$ cat src/rtl/input_pack_ctrl.sv
// ---------------------------------------------------------------------------
// input_pack_ctrl
//   Front-end packer for the PolyEval datapath. It collects LANES consecutive
//   WID_D-bit coefficient words into one group, and keeps the groups in a
//   BANKS-deep ring of register banks so that input and output can proceed
//   in the same cycle. Full groups go to the evaluator with valid/ready
//   backpressure. Lane 0 holds the oldest word of a group.
//
//   Optional feature: define INPUT_PACK_FLUSH_EN to add flush_i/last_o. A
//   flush closes a partial group early. Unwritten lanes of that group read
//   as 0, and the group is tagged with last_o.
//
// Handshake: a transfer takes place on a rising clk edge where valid and
//   ready are both 1. Valid never waits for ready. dt_rdy_o is derived only
//   from registered state, so there is no combinational path from dt_rdy_i.
//
// Ports:
//   clk       clock, all logic on posedge
//   rst       synchronous reset, active-high
//   data_i    input word
//   dt_vld_i  input word valid
//   dt_rdy_o  input ready (write bank has room)
//   a_o       output group, lane k at a_o[k*WID_D +: WID_D], 0 when idle
//   dt_vld_o  output group valid
//   dt_rdy_i  downstream ready
//   flush_i   close partial group   (INPUT_PACK_FLUSH_EN only)
//   last_o    group closed by flush (INPUT_PACK_FLUSH_EN only)
//   occ_o     number of full banks, 0..BANKS
// ---------------------------------------------------------------------------
module input_pack_ctrl #(
    parameter int WID_D = 32,
    parameter int LANES = 2,
    parameter int BANKS = 2
) (
    input  logic                       clk,
    input  logic                       rst,
    input  logic [WID_D-1:0]           data_i,
    input  logic                       dt_vld_i,
    output logic                       dt_rdy_o,
    output logic [LANES*WID_D-1:0]     a_o,
    output logic                       dt_vld_o,
    input  logic                       dt_rdy_i,
`ifdef INPUT_PACK_FLUSH_EN
    input  logic                       flush_i,
    output logic                       last_o,
`endif
    output logic [$clog2(BANKS+1)-1:0] occ_o
);

    localparam int LW = (LANES > 1) ? $clog2(LANES) : 1;
    localparam int BW = $clog2(BANKS);
    localparam int OW = $clog2(BANKS+1);

    logic [WID_D-1:0] bank_q [BANKS][LANES];
    logic [BANKS-1:0] bank_full_q;
    logic [BW-1:0]    wr_bank_q;
    logic [BW-1:0]    rd_bank_q;
    logic [LW-1:0]    wr_lane_q;
    logic [OW-1:0]    occ_q;

    logic accept;
    logic consume;
    logic close;
    logic [BW-1:0] wr_bank_nxt;
    logic [BW-1:0] rd_bank_nxt;

    assign dt_rdy_o = !bank_full_q[wr_bank_q];
    assign dt_vld_o = bank_full_q[rd_bank_q];
    assign occ_o    = occ_q;

    assign accept  = dt_vld_i && dt_rdy_o;
    assign consume = dt_vld_o && dt_rdy_i;

    assign wr_bank_nxt = (wr_bank_q == BW'(BANKS-1)) ? '0 : wr_bank_q + 1'b1;
    assign rd_bank_nxt = (rd_bank_q == BW'(BANKS-1)) ? '0 : rd_bank_q + 1'b1;

`ifdef INPUT_PACK_FLUSH_EN
    logic [LANES-1:0] wr_mask_q;  // lanes of the open bank written so far
    logic [BANKS-1:0] last_q;
    logic             flush_close;

    // A flush closes the open group only if it holds at least one word,
    // which includes a word accepted on this same edge.
    assign flush_close = flush_i && dt_rdy_o && ((wr_lane_q != '0) || accept);
    assign close       = (accept && (wr_lane_q == LW'(LANES-1))) || flush_close;
    assign last_o      = last_q[rd_bank_q] && dt_vld_o;
`else
    assign close = accept && (wr_lane_q == LW'(LANES-1));
`endif

    // Output group is forced to zero whenever no group is presented.
    always_comb begin
        a_o = '0;
        if (dt_vld_o) begin
            for (int l = 0; l < LANES; l++) begin
                a_o[l*WID_D +: WID_D] = bank_q[rd_bank_q][l];
            end
        end
    end

    always_ff @(posedge clk) begin
        if (rst) begin
            bank_full_q <= '0;
            wr_bank_q   <= '0;
            rd_bank_q   <= '0;
            wr_lane_q   <= '0;
            occ_q       <= '0;
`ifdef INPUT_PACK_FLUSH_EN
            wr_mask_q   <= '0;
            last_q      <= '0;
`endif
        end else begin
            if (accept) begin
                bank_q[wr_bank_q][wr_lane_q] <= data_i;
            end
`ifdef INPUT_PACK_FLUSH_EN
            // Zero every lane that was never written, so stale data from an
            // earlier group cannot leak out of a short group.
            if (flush_close) begin
                for (int l = 0; l < LANES; l++) begin
                    if (!wr_mask_q[l] && !(accept && (wr_lane_q == LW'(l)))) begin
                        bank_q[wr_bank_q][l] <= '0;
                    end
                end
            end
`endif
            if (close) begin
                bank_full_q[wr_bank_q] <= 1'b1;
                wr_lane_q              <= '0;
                wr_bank_q              <= wr_bank_nxt;
`ifdef INPUT_PACK_FLUSH_EN
                wr_mask_q              <= '0;
                last_q[wr_bank_q]      <= flush_i;
`endif
            end else if (accept) begin
                wr_lane_q              <= wr_lane_q + 1'b1;
`ifdef INPUT_PACK_FLUSH_EN
                wr_mask_q[wr_lane_q]   <= 1'b1;
`endif
            end
            // Filling requires the write bank to be empty, and consuming
            // requires the read bank to be full. The two indices therefore
            // differ whenever both happen in the same cycle.
            if (consume) begin
                bank_full_q[rd_bank_q] <= 1'b0;
                rd_bank_q              <= rd_bank_nxt;
            end
            occ_q <= occ_q + OW'(close) - OW'(consume);
        end
    end

endmodule

$ cat config.mk
export PLATFORM = ihp-sg13g2
export DESIGN_NAME = input_pack_ctrl
export DESIGN_NICKNAME = d
export VERILOG_FILES = /design/src/rtl/input_pack_ctrl.sv
export SDC_FILE = /design/constraint.sdc
export NUM_CORES = 1
export LEC_CHECK = 0
export ABC_AREA = 1
export BUFFER_PORTS_ARGS = -buffer_cell sg13g2_buf_2
export CAP_MARGIN = 30
export CORE_MARGIN = 24
export CORE_UTILIZATION = 57
export CTS_CLUSTER_SIZE = 7
export DETAILED_ROUTE_END_ITERATION = 10
export GPL_ROUTABILITY_DRIVEN = 0
export GPL_TIMING_DRIVEN = 0
export PLACE_DENSITY_LB_ADDON = 0.08
export SLEW_MARGIN = 25
export SYNTH_ARGS = -nofsm -noshare
export SYNTH_HDL_FRONTEND = slang
export SYNTH_SLANG_ARGS = --single-unit
$ cat constraint.sdc
create_clock -name clk -period 1.4 [get_ports clk]
set_clock_uncertainty 0.1 [all_clocks]
set_input_delay 0.28 -clock clk [delete_from_list [all_inputs] [get_ports clk]]
set_output_delay 0.28 -clock clk [all_outputs]
set_load 0.005 [all_outputs]
==> results of run 1 <==
[worst max path at each step]
stage	start	to	slack, ns	cells past startpoint
detailed placement	dt_vld_i	bank_q[1][10]	-0.45	9
global placement	bank_full_q[0]	a_o[54]	-0.20	8
CTS	bank_full_q[0]	a_o[42]	-0.27	9
finish	bank_full_q[0]	a_o[61]	-0.34	9
floorplan	bank_full_q[0]	a_o[0]	0.21	7
global route	bank_full_q[0]	a_o[61]	-0.42	9
[area by class of cell]
class                           instances  area (µm²)
Buffer                                 50        1010
Clock buffer                           49        1500
Clock inverter                          8        43.5
Fill cell                             589        2730
Inverter                              106         591
Multi-Input combinational cell        491        4350
Sequential cell                       136        6670
Tie cell                              136         987
Timing Repair Buffer                  168        2380
[kinds of logic after synthesis]
kind of cell,Yosys count,synth area share
buffers and inverters,157,0.0982
AND/OR/NAND/NOR,291,0.197
other,1,0.000602
AO/OA/AOI/OAI,199,0.150
XOR/XNOR,1,0.00120
flip-flops,136,0.553
[repair_timing]
action,4_1_cts,5_1_grt
setup buffers,10,8
pin swaps,2,5
cloned,0,0
endpoints found under the setup margin,188,186
resized for setup,171,72
[state kept, by name, summed over array words and instances, names as in the netlist, named ones only]
| name | count |
|---|---|
| bank_q | 128 |
| bank_full_q | 2 |
| occ_o | 2 |
| rd_bank_q | 1 |
| wr_bank_q | 1 |
| wr_lane_q | 1 |
[synth_stat cells]
cell	n
nand2_1	144
dfrbpq_1	136
o21ai_1	131
inv_1	105
a21oi_1	68
nor2b_1	65
nand2b_1	64
buf_1	23
buf_2	15
buf_8	12
nor2_1	5
nand3_1	4
nor3_1	3
nand2_2	2
nor2_2	2
and2_1	1
buf_4	1
inv_4	1
nand4_1	1
tiehi	1
xnor2_1	1
[worst register-to-register path: cells and delay by family (launching register included)]
| family | cells | stage delay, ns |
|---|---|---|
| AOI/OAI and AO/OA | 1 | 0.16 |
| buffers and inverters | 6 | 0.60 |
| DFF | 1 | 0.19 |
| and+or+nand+nor | 4 | 0.27 |
[layer usage]
metal	wire, µm	vias to the layer above	global-route usage	share of wire
Metal5	127	-	0	0.0034
Metal4	4420	21	0.0185	0.12
Metal3	14900	530	0.174	0.40
Metal2	17700	3342	0.307	0.48
Metal1	-	3156	-	-
[cells in the final DEF, fill, tap and decap left out]
master and n:
dfrbpq_2 5, inv_4 1, inv_2 5, nand4_1 1
nand2b_1 63, o21ai_1 131, buf_2 120, buf_8 68
dfrbpq_1 131, nor2_1 5, a21oi_2 12, nor2b_2 20
tiehi 136, buf_4 31, nand2b_2 1, nand2_2 3
xnor2_1 1, and2_1 1, nor3_1 2, nor2_2 2
nor2b_1 45, buf_16 37, a21oi_1 56, nand3_1 4
buf_1 11, nand2_1 143, inv_1 108, nor3_2 1
[where the power goes]
part	total [µW]	switching, µW	internal [µW]
clock	4960	1560	3400
sequential	7070	426	6650
combinational	2100	1020	1080
[metrics by stage]
step	instance area (µm²)	power [µW]	utilization	TNS (ns)	cells
after floorplan	13000	8060	-	0	920
after global placement	14000	8410	0.688	-7.84	1022
after detailed placement	14300	8530	0.706	-53.42	1071
after CTS	17100	13600	0.842	-15.06	1137
after global routing	17500	14500	0.865	-31.48	1144
final	17500	14100	0.865	-17.34	1144
==> impl_metrics.toml, run 1 <==
[clock_tree]
cts_htree_levels = 5
cts_hold_buf = 0
cts_made_buffers = 49
cts_buffer_depth = 3
cts_tree = "done"
clockRootBuffer = "buf_8"
clk_pin_slew_worst_paths_ns = 0.03
clock_latency_ns = 0.36
cts.sinks = 136

[timing]
hold_viol = 0
post-route-period-util = 1.24
layout_setup_ws_ns = -0.339
whs_ns = 0.0541
rsz0062_at_grt = "yes"
fin_crit_ns = 1.74
drv_slew = 0
relSlewSlack = 0.931
tightest_slew_ns = 0.172
max_freq_mhz = 575
fanout_violations = 1
setup-violations-final = 111

[route]
dr.pass1.iters = 5
vias_per_cell = 6.16
vias = 7049
remaining_drc_errors = 0
routedWlPerCell_um = 32.5
drt_iter0_drc = 630
ant_nets = 0
wl_um = 37100

[global_route]
grt_pass1_wl_um = 49900
antenna_found_initial = 0
grt_max_degree = 17
overflow = 0
grt_pass1_vias = 6791
track_usage = 0.120

[synth]
yosysUniqueCellTypes = 21
synth_top_area_share = 0.553
ys_seq_area_frac = 0.553
ys_ff_latch = 136
yosysWarnings = 1
synth.area.top_cells = "dfrbpq_1, o21ai_1, nand2_1"
syn-cell-area_um2 = 12100
synth.avg_cell_area_um2 = 15.4
synth_area_leader_cell = "dfrbpq_1"
synthCells = 785

[worst_setup_path]
cpLargestDelayFamily = "buffers and inverters"
cp-start-kind = "flip-flop"
crit_slowest_cell = "dfrbpq_2"
rr_endpoint = "bank_q[1][12]"
crit_chain = "inv_2 > o21ai_1 > buf_4 > buf_16 > buf_16 > buf_16 > nand2b_1 > inv_1 > buf_2"
reg2reg_depth = 11
ff2ff_setup_slack_ns = -0.06
critPathMaxStageDelay_ns = 0.19
crit_required_ns = 1.02
cp-end-kind = "output pin"
r2r-start = "bank_full_q[0]"
cpMostUsedCell = "buf_16"
crit_buf_inv = 7
cp_max_fo = 8
critPathArrivalTime_ns = 1.36
crit_type = "reg -> out"

[placement]
dp_slack_ns = -0.453
numPortBuffers = 102
dpl.hpwl_um = 21100

[status]
violations = "fanout limit, setup timing"
status = "complete, but fails checks"

[floorplanning]
placement_rows = 37
core-area_um2 = 20300
fp.dieH_um = 193
n_tap_cell = 0
start_util = 0.594
die_w_um = 193
io_pins = 104
dieArea_um2 = 37400

[worst_hold_path]
min_path_cells = 3
hp-class = "in -> reg"
hold_path_end = "bank_q[1][5]"
hp-start = "data_i[5]"

[pwr]
p_per_area_nw_per_um2 = 805
ir_worst_vdd_v = 0.00776
p_leak_uw = 0.370

[flow_run]
drv_cap = 0

[cells_and_area]
area_growth_pct = 45.6
drive_gt1_frac = 0.267
nets = 1174
diodes = 0
(Power assumes the default switching activity.)
==> inputs of run 2 (changes only) <==
--- a/config.mk
+++ b/config.mk
@@ -15,6 +15,7 @@
 export GPL_ROUTABILITY_DRIVEN = 0
 export GPL_TIMING_DRIVEN = 0
 export PLACE_DENSITY_LB_ADDON = 0.08
+export SETUP_SLACK_MARGIN = 0.5
 export SLEW_MARGIN = 25
 export SYNTH_ARGS = -nofsm -noshare
 export SYNTH_HDL_FRONTEND = slang
==> run 2 against run 1 <==
Net effect: the flow now stops in 5_1_grt; synthesized cell count did not move; synthesized area unchanged.
==> impl_metrics.toml, run 2 <==
[status]
status = "stopped before the end"
lastStage = "5_1_grt"
error = "[ERROR DPL-0038] Utilization greater than 100%, impossible to legalize"

[synth]
ys_ff_latch = 136
synth_area_leader_cell = "dfrbpq_1"
yosysWarnings = 1
ys_seq_area_frac = 0.553
synth_commonest_cells = "nand2_1, dfrbpq_1, o21ai_1, inv_1, a21oi_1"
synth.most_common_cell = "nand2_1"
synth_top_area_share = 0.553
yosysUniqueCellTypes = 21
syn-cell-area_um2 = 12100
synth-main-ff-cell = "dfrbpq_1"
synthCells = 785
synth.area.top_cells = "dfrbpq_1, o21ai_1, nand2_1"
synth.avg_cell_area_um2 = 15.4

[placement]
dp_slack_ns = -0.547
dpl.hpwl_um = 21200
numPortBuffers = 102

[global_route]
grt_max_degree = 17

[clock_tree]
cts.sinks = 136
cts_htree_levels = 5
cts_hold_buf = 0
clockRootBuffer = "buf_8"
cts_buffer_depth = 3
cts_made_buffers = 49

[floorplanning]
die_w_um = 193
fp.dieH_um = 193
io_pins = 104
start_util = 0.594
placement_rows = 37
run 2: cells by family after synthesis:
family,after synthesis,synth area share
other,1,0.000602
XOR/XNOR,1,0.00120
buffers and inverters,157,0.0982
AO/OA/AOI/OAI,199,0.150
AND/OR/NAND/NOR,291,0.197
flip-flops,136,0.553
run 2: metrics by stage:
step	std cells	TNS [ns]	cell area (µm²)
4_1_cts	1199	-26.06	19400
3_5_place_dp	1071	-63.68	14800
3_3_place_gp	1022	0	14400
2_1_floorplan	920	0	13500
run 2: what timing repair did:
action	in CTS
setup buffers	71
pin swaps	18
resized for setup	288
setup endpoints to repair	202
endpoints found under the hold margin	0
==> inputs of run 3 (changes only) <==
--- a/config.mk
+++ b/config.mk
@@ -9,13 +9,11 @@
 export BUFFER_PORTS_ARGS = -buffer_cell sg13g2_buf_2
 export CAP_MARGIN = 30
 export CORE_MARGIN = 24
-export CORE_UTILIZATION = 57
-export CTS_CLUSTER_SIZE = 7
+export CORE_UTILIZATION = 40
 export DETAILED_ROUTE_END_ITERATION = 10
 export GPL_ROUTABILITY_DRIVEN = 0
 export GPL_TIMING_DRIVEN = 0
-export PLACE_DENSITY_LB_ADDON = 0.08
-export SETUP_SLACK_MARGIN = 0.5
+export PLACE_DENSITY_LB_ADDON = 0.15
 export SLEW_MARGIN = 25
 export SYNTH_ARGS = -nofsm -noshare
 export SYNTH_HDL_FRONTEND = slang
==> run 3 against run 2 <==
Net effect: the flow now finishes, with violations (fanout limit, setup timing).
==> impl_metrics.toml, run 3 (synthesis results as in run 1) <==
[cells_and_area]
drive_gt1_frac = 0.250
final_core_util = 0.605
area_growth_pct = 48.0
nFillCells = 1570
largest_register_ffs = 128
diodes = 0
mostFrequentLayoutCells = "nand2_1, tiehi, o21ai_1, dfrbpq_1, buf_2"
nets = 1181
regMostFlops = "bank_q"
stdcell_count = 1151
final_common_cell = "nand2_1"

[timing]
fin_crit_ns = 1.66
fin_tns_setup_ns = -13.78
drv_slew = 0
relSlewSlack = 0.930
hold_viol = 0
post-route-period-util = 1.19
max_freq_mhz = 603
fanout_violations = 1
tightest_slew_ns = 0.176
layout_setup_ws_ns = -0.260
rsz0062_at_grt = "yes"
setup-violations-final = 80
whs_ns = 0.0462

[route]
routedWlPerCell_um = 25.4
route.metal4.wl_um = 674
drt_iter0_drc = 179
ant_nets = 0
dr.pass1.iters = 4
routed.top_layer = "Metal4"
vias = 5857
wl_metal3_um = 13300
wl_metal2_um = 15300
remaining_drc_errors = 0
wl_um = 29200
vias_per_cell = 5.09

[worst_setup_path]
cpMostUsedCell = "buf_16"
cp-end-kind = "output pin"
cp_max_fo = 8
reg2reg_depth = 12
critPathMaxStageDelay_ns = 0.19
ff2ff_setup_slack_ns = -0.03
crit_buf_inv = 7
crit_slowest_cell = "dfrbpq_2"
r2r-start = "bank_full_q[0]"
cpLargestDelayFamily = "buffers and inverters"
crit_cells = 9
crit_type = "reg -> out"
critPathCapture = "a_o[61]"
crit_required_ns = 1.02
crit_chain = "inv_2 > o21ai_1 > buf_4 > buf_16 > buf_16 > buf_16 > nand2b_1 > inv_2 > buf_2"
critPathArrivalTime_ns = 1.28
rr_endpoint = "bank_q[1][2]"
cp-start-kind = "flip-flop"
startpoint = "bank_full_q[0]"

[floorplanning]
core-area_um2 = 29500
n_tap_cell = 0
dieArea_um2 = 49100
io_pins = 104
fp.dieH_um = 222
placement_rows = 45
die_w_um = 222
start_util = 0.409

[global_route]
antenna_found_initial = 0
grt_pass1_vias = 6199
track_usage = 0.0791
grt_max_degree = 17
overflow = 0
grt_pass1_wl_um = 43300

[pwr]
p_per_area_nw_per_um2 = 767
swShare = 0.187
clkPwrFrac = 0.354
p_leak_uw = 0.881
p_int_uw = 11100
ir_worst_vdd_v = 0.00880
p_seq_frac = 0.508
p_switching_uw = 2560
p_comb_frac = 0.138

[flow_run]
drv_cap = 0

[clock_tree]
cts.sinks = 136
clk_pin_slew_worst_paths_ns = 0.02
cts_made_buffers = 49
cts_hold_buf = 0
cts_htree_levels = 5
clockRootBuffer = "buf_8"
cts_buffer_depth = 3
cts_tree = "done"
clock_latency_ns = 0.37

[placement]
dp_slack_ns = -0.478
dpl.hpwl_um = 22100
numPortBuffers = 102
placed_cells = 1071

[status]
violations = "fanout limit, setup timing"
status = "complete, but fails checks"

[worst_hold_path]
hp-class = "in -> reg"
[run 3: power groups by stage]
stage	registers, µW	logic (µW)	clock network [µW]
finish	6960	1890	4840
global route	7020	2090	5070
CTS	6950	1750	4860
detailed placement	6980	1540	0
global placement	6960	1470	0
floorplan	6900	1160	0
[run 3: final cells by class]
type / instances / area (µm²) / area share
plain buffers: 50 / 1130 / 0.0635
clock buffers: 49 / 1500 / 0.0843
clock inverters: 8 / 43.5 / 0.00244
inverters: 106 / 593 / 0.0333
multi-input cells: 491 / 4280 / 0.240
flip-flops and latches: 136 / 6670 / 0.374
tie cells: 136 / 987 / 0.0553
repair buffers: 175 / 2620 / 0.147
[run 3: worst min-delay path, cell delays in order]
cell and delay [ns]:
buf_2 0.06, inv_1 0.08, o21ai_1 0.07
[run 3: worst min-delay path by stage]
stage                  start  cells after the start  slack [ns]             to
2_1_floorplan  bank_q[0][23]                      2        0.16  bank_q[0][23]
3_3_place_gp   bank_q[0][48]                      2        0.17  bank_q[0][48]
3_5_place_dp   bank_q[0][47]                      2        0.18  bank_q[0][47]
4_1_cts            data_i[3]                      3        0.03  bank_q[1][35]
5_1_grt           data_i[18]                      3        0.04  bank_q[1][18]
6_report          data_i[18]                      3        0.05  bank_q[1][50]
[run 3: through the flow]
step	instance area, µm²	total power [µW]
global route	17800	14200
finish	17800	13700
global placement	14000	8430
CTS	17100	13600
floorplan	13000	8060
detailed placement	14300	8520
[run 3: what timing repair did]
action                                  4_1_cts  5_1_grt
endpoints found under the setup margin      193      188
resized for setup                           182       85
pin swaps                                     3       15
setup buffers                                13       11
[run 3: layer usage]
metal,vias to the layer above,global-route usage
Metal1,3172,-
Metal2,2597,0.188
Metal3,88,0.133
Metal4,0,0.000812
Metal5,-,0
==> inputs of run 4 (changes only) <==
--- a/config.mk
+++ b/config.mk
@@ -14,6 +14,7 @@
 export GPL_ROUTABILITY_DRIVEN = 0
 export GPL_TIMING_DRIVEN = 0
 export PLACE_DENSITY_LB_ADDON = 0.15
+export SKIP_LAST_GASP = 1
 export SLEW_MARGIN = 25
 export SYNTH_ARGS = -nofsm -noshare
 export SYNTH_HDL_FRONTEND = slang
==> run 4 against run 3 <==
Net effect: the flow still finishes with violations (fanout limit, setup timing); hold slack got worse by 0.00081 ns; critical path depth fell by 1; combinational power barely moved; cell count barely moved; sequential share of layout area rose by 0.14 points; largest power group unchanged; register-to-register slack barely moved; routed wire length rose by 0.32%; die area did not move; clock power barely moved; highest routed layer is now Metal5; power barely moved; core utilization fell by 0.23 points; design area fell by 0.38%.
==> impl_metrics.toml, run 4 (synthesis results as in run 1) <==
[timing]
post-route-period-util = 1.20
tightest_slew_ns = 0.178
fin_crit_ns = 1.68
fanout_violations = 1
fin_tns_setup_ns = -13.57
hold_viol = 0
whs_ns = 0.0453
layout_setup_ws_ns = -0.281
max_freq_mhz = 595
relSlewSlack = 0.929
setup-violations-final = 79
drv_slew = 0
rsz0062_at_grt = "yes"

[worst_setup_path]
r2r-start = "bank_full_q[0]"
rr_endpoint = "bank_q[1][2]"
cp_max_fo = 8
critPathArrivalTime_ns = 1.30
critPathCapture = "a_o[45]"
cp-start-kind = "flip-flop"
crit_type = "reg -> out"
crit_required_ns = 1.02
ff2ff_setup_slack_ns = -0.03
cp-end-kind = "output pin"
reg2reg_depth = 12

[pwr]
p_comb_frac = 0.138
swShare = 0.187
power.total_uw = 13700
p_leak_uw = 0.881
ir_worst_vdd_v = 0.00876
clkPwrFrac = 0.354
p_int_uw = 11100
p_seq_frac = 0.508
p_switching_uw = 2560
p_per_area_nw_per_um2 = 770

[route]
ant_nets = 0
vias = 5848
dr.pass1.iters = 4
vias_per_cell = 5.09
wl_metal2_um = 15400
remaining_drc_errors = 0
drt_iter0_drc = 205
routedWlPerCell_um = 25.5
wl_um = 29300
route.metal4.wl_um = 709
wl_metal3_um = 13200

[placement]
dpl.hpwl_um = 22100
numPortBuffers = 102
placed_cells = 1071
post_dp_cell_area_um2 = 14300

[clock_tree]
clk_pin_slew_worst_paths_ns = 0.02
cts_htree_levels = 5
cts.sinks = 136
cts_tree = "done"
cts_made_buffers = 49
cts_buffer_depth = 3
clock_latency_ns = 0.37
clockRootBuffer = "buf_8"

[floorplanning]
fp.dieH_um = 222
core-area_um2 = 29500
start_util = 0.409
io_pins = 104
n_tap_cell = 0
dieArea_um2 = 49100
die_w_um = 222
placement_rows = 45

[cells_and_area]
final_cell_area_um2 = 17800
mostFrequentLayoutCells = "nand2_1, tiehi, o21ai_1, dfrbpq_1, buf_2"
nets = 1180
final_common_cell = "nand2_1"
nFillCells = 1584
multiInputGateArea_um2 = 4290
regMostFlops = "bank_q"
diodes = 0
drive_gt1_frac = 0.249
stdcell_count = 1150
area_growth_pct = 47.4
seq_area_um2 = 6670
largest_register_ffs = 128

[status]
status = "complete, but fails checks"
violations = "fanout limit, setup timing"

[global_route]
track_usage = 0.0788
antenna_found_initial = 0
grt_pass1_wl_um = 43100
overflow = 0
grt_pass1_vias = 6182
grt_max_degree = 17

[worst_hold_path]
hp-class = "in -> reg"

[flow_run]
drv_cap = 0
-- run 4: cell type report --
type                            instances  share of cell area
Buffer                                 49              0.0606
Inverter                              106              0.0333
Timing Repair Buffer                  175               0.147
Clock inverter                          8             0.00245
Clock buffer                           49              0.0847
Multi-Input combinational cell        491               0.241
Tie cell                              136              0.0556
Sequential cell                       136               0.376
-- run 4: worst min path at each step --
stage,cells after the start,startpoint,to
final,3,data_i[18],bank_q[1][50]
after global routing,3,data_i[18],bank_q[1][18]
after CTS,3,data_i[3],bank_q[1][35]
after detailed placement,2,bank_q[0][47],bank_q[0][47]
after global placement,2,bank_q[0][48],bank_q[0][48]
after floorplan,2,bank_q[0][23],bank_q[0][23]
-- run 4: power by group through the flow --
stage	sequential (µW)	combinational, µW	clock (µW)
after global routing	7020	2090	5060
after floorplan	6900	1160	0
final	6960	1880	4850
after detailed placement	6980	1540	0
after CTS	6950	1740	4860
after global placement	6960	1470	0
-- run 4: per-stage QoR --
| step | util | worst slack (ns) |
|---|---|---|
| after floorplan | - | 0.214 |
| after global placement | 0.474 | -0.278 |
| after detailed placement | 0.486 | -0.478 |
| after CTS | 0.577 | -0.308 |
| after global routing | 0.603 | -0.375 |
| final | 0.603 | -0.281 |
-- run 4: critical path, cell delays in order, from the launching register on --
cell,delay [ns]
dfrbpq_2,0.21
buf_8,0.09
buf_1,0.13
buf_8,0.12
nor2b_1,0.09
a21oi_1,0.05
nand2b_1,0.13
inv_1,0.05
buf_2,0.07
-- run 4: layer usage --
metal / GRT usage / vias up / share of wire
Metal5: 0 / - / 0.00089
Metal4: 0.000812 / 2 / 0.024
Metal3: 0.132 / 98 / 0.45
Metal2: 0.188 / 2582 / 0.52
Metal1: - / 3166 / -
-- run 4: timing repair --
action	CTS	global route
gates resized for setup	172	89
gates cloned	0	0
hold buffers	0	0
endpoints found under the setup margin	193	188
pin swaps	3	15
setup buffers	13	11
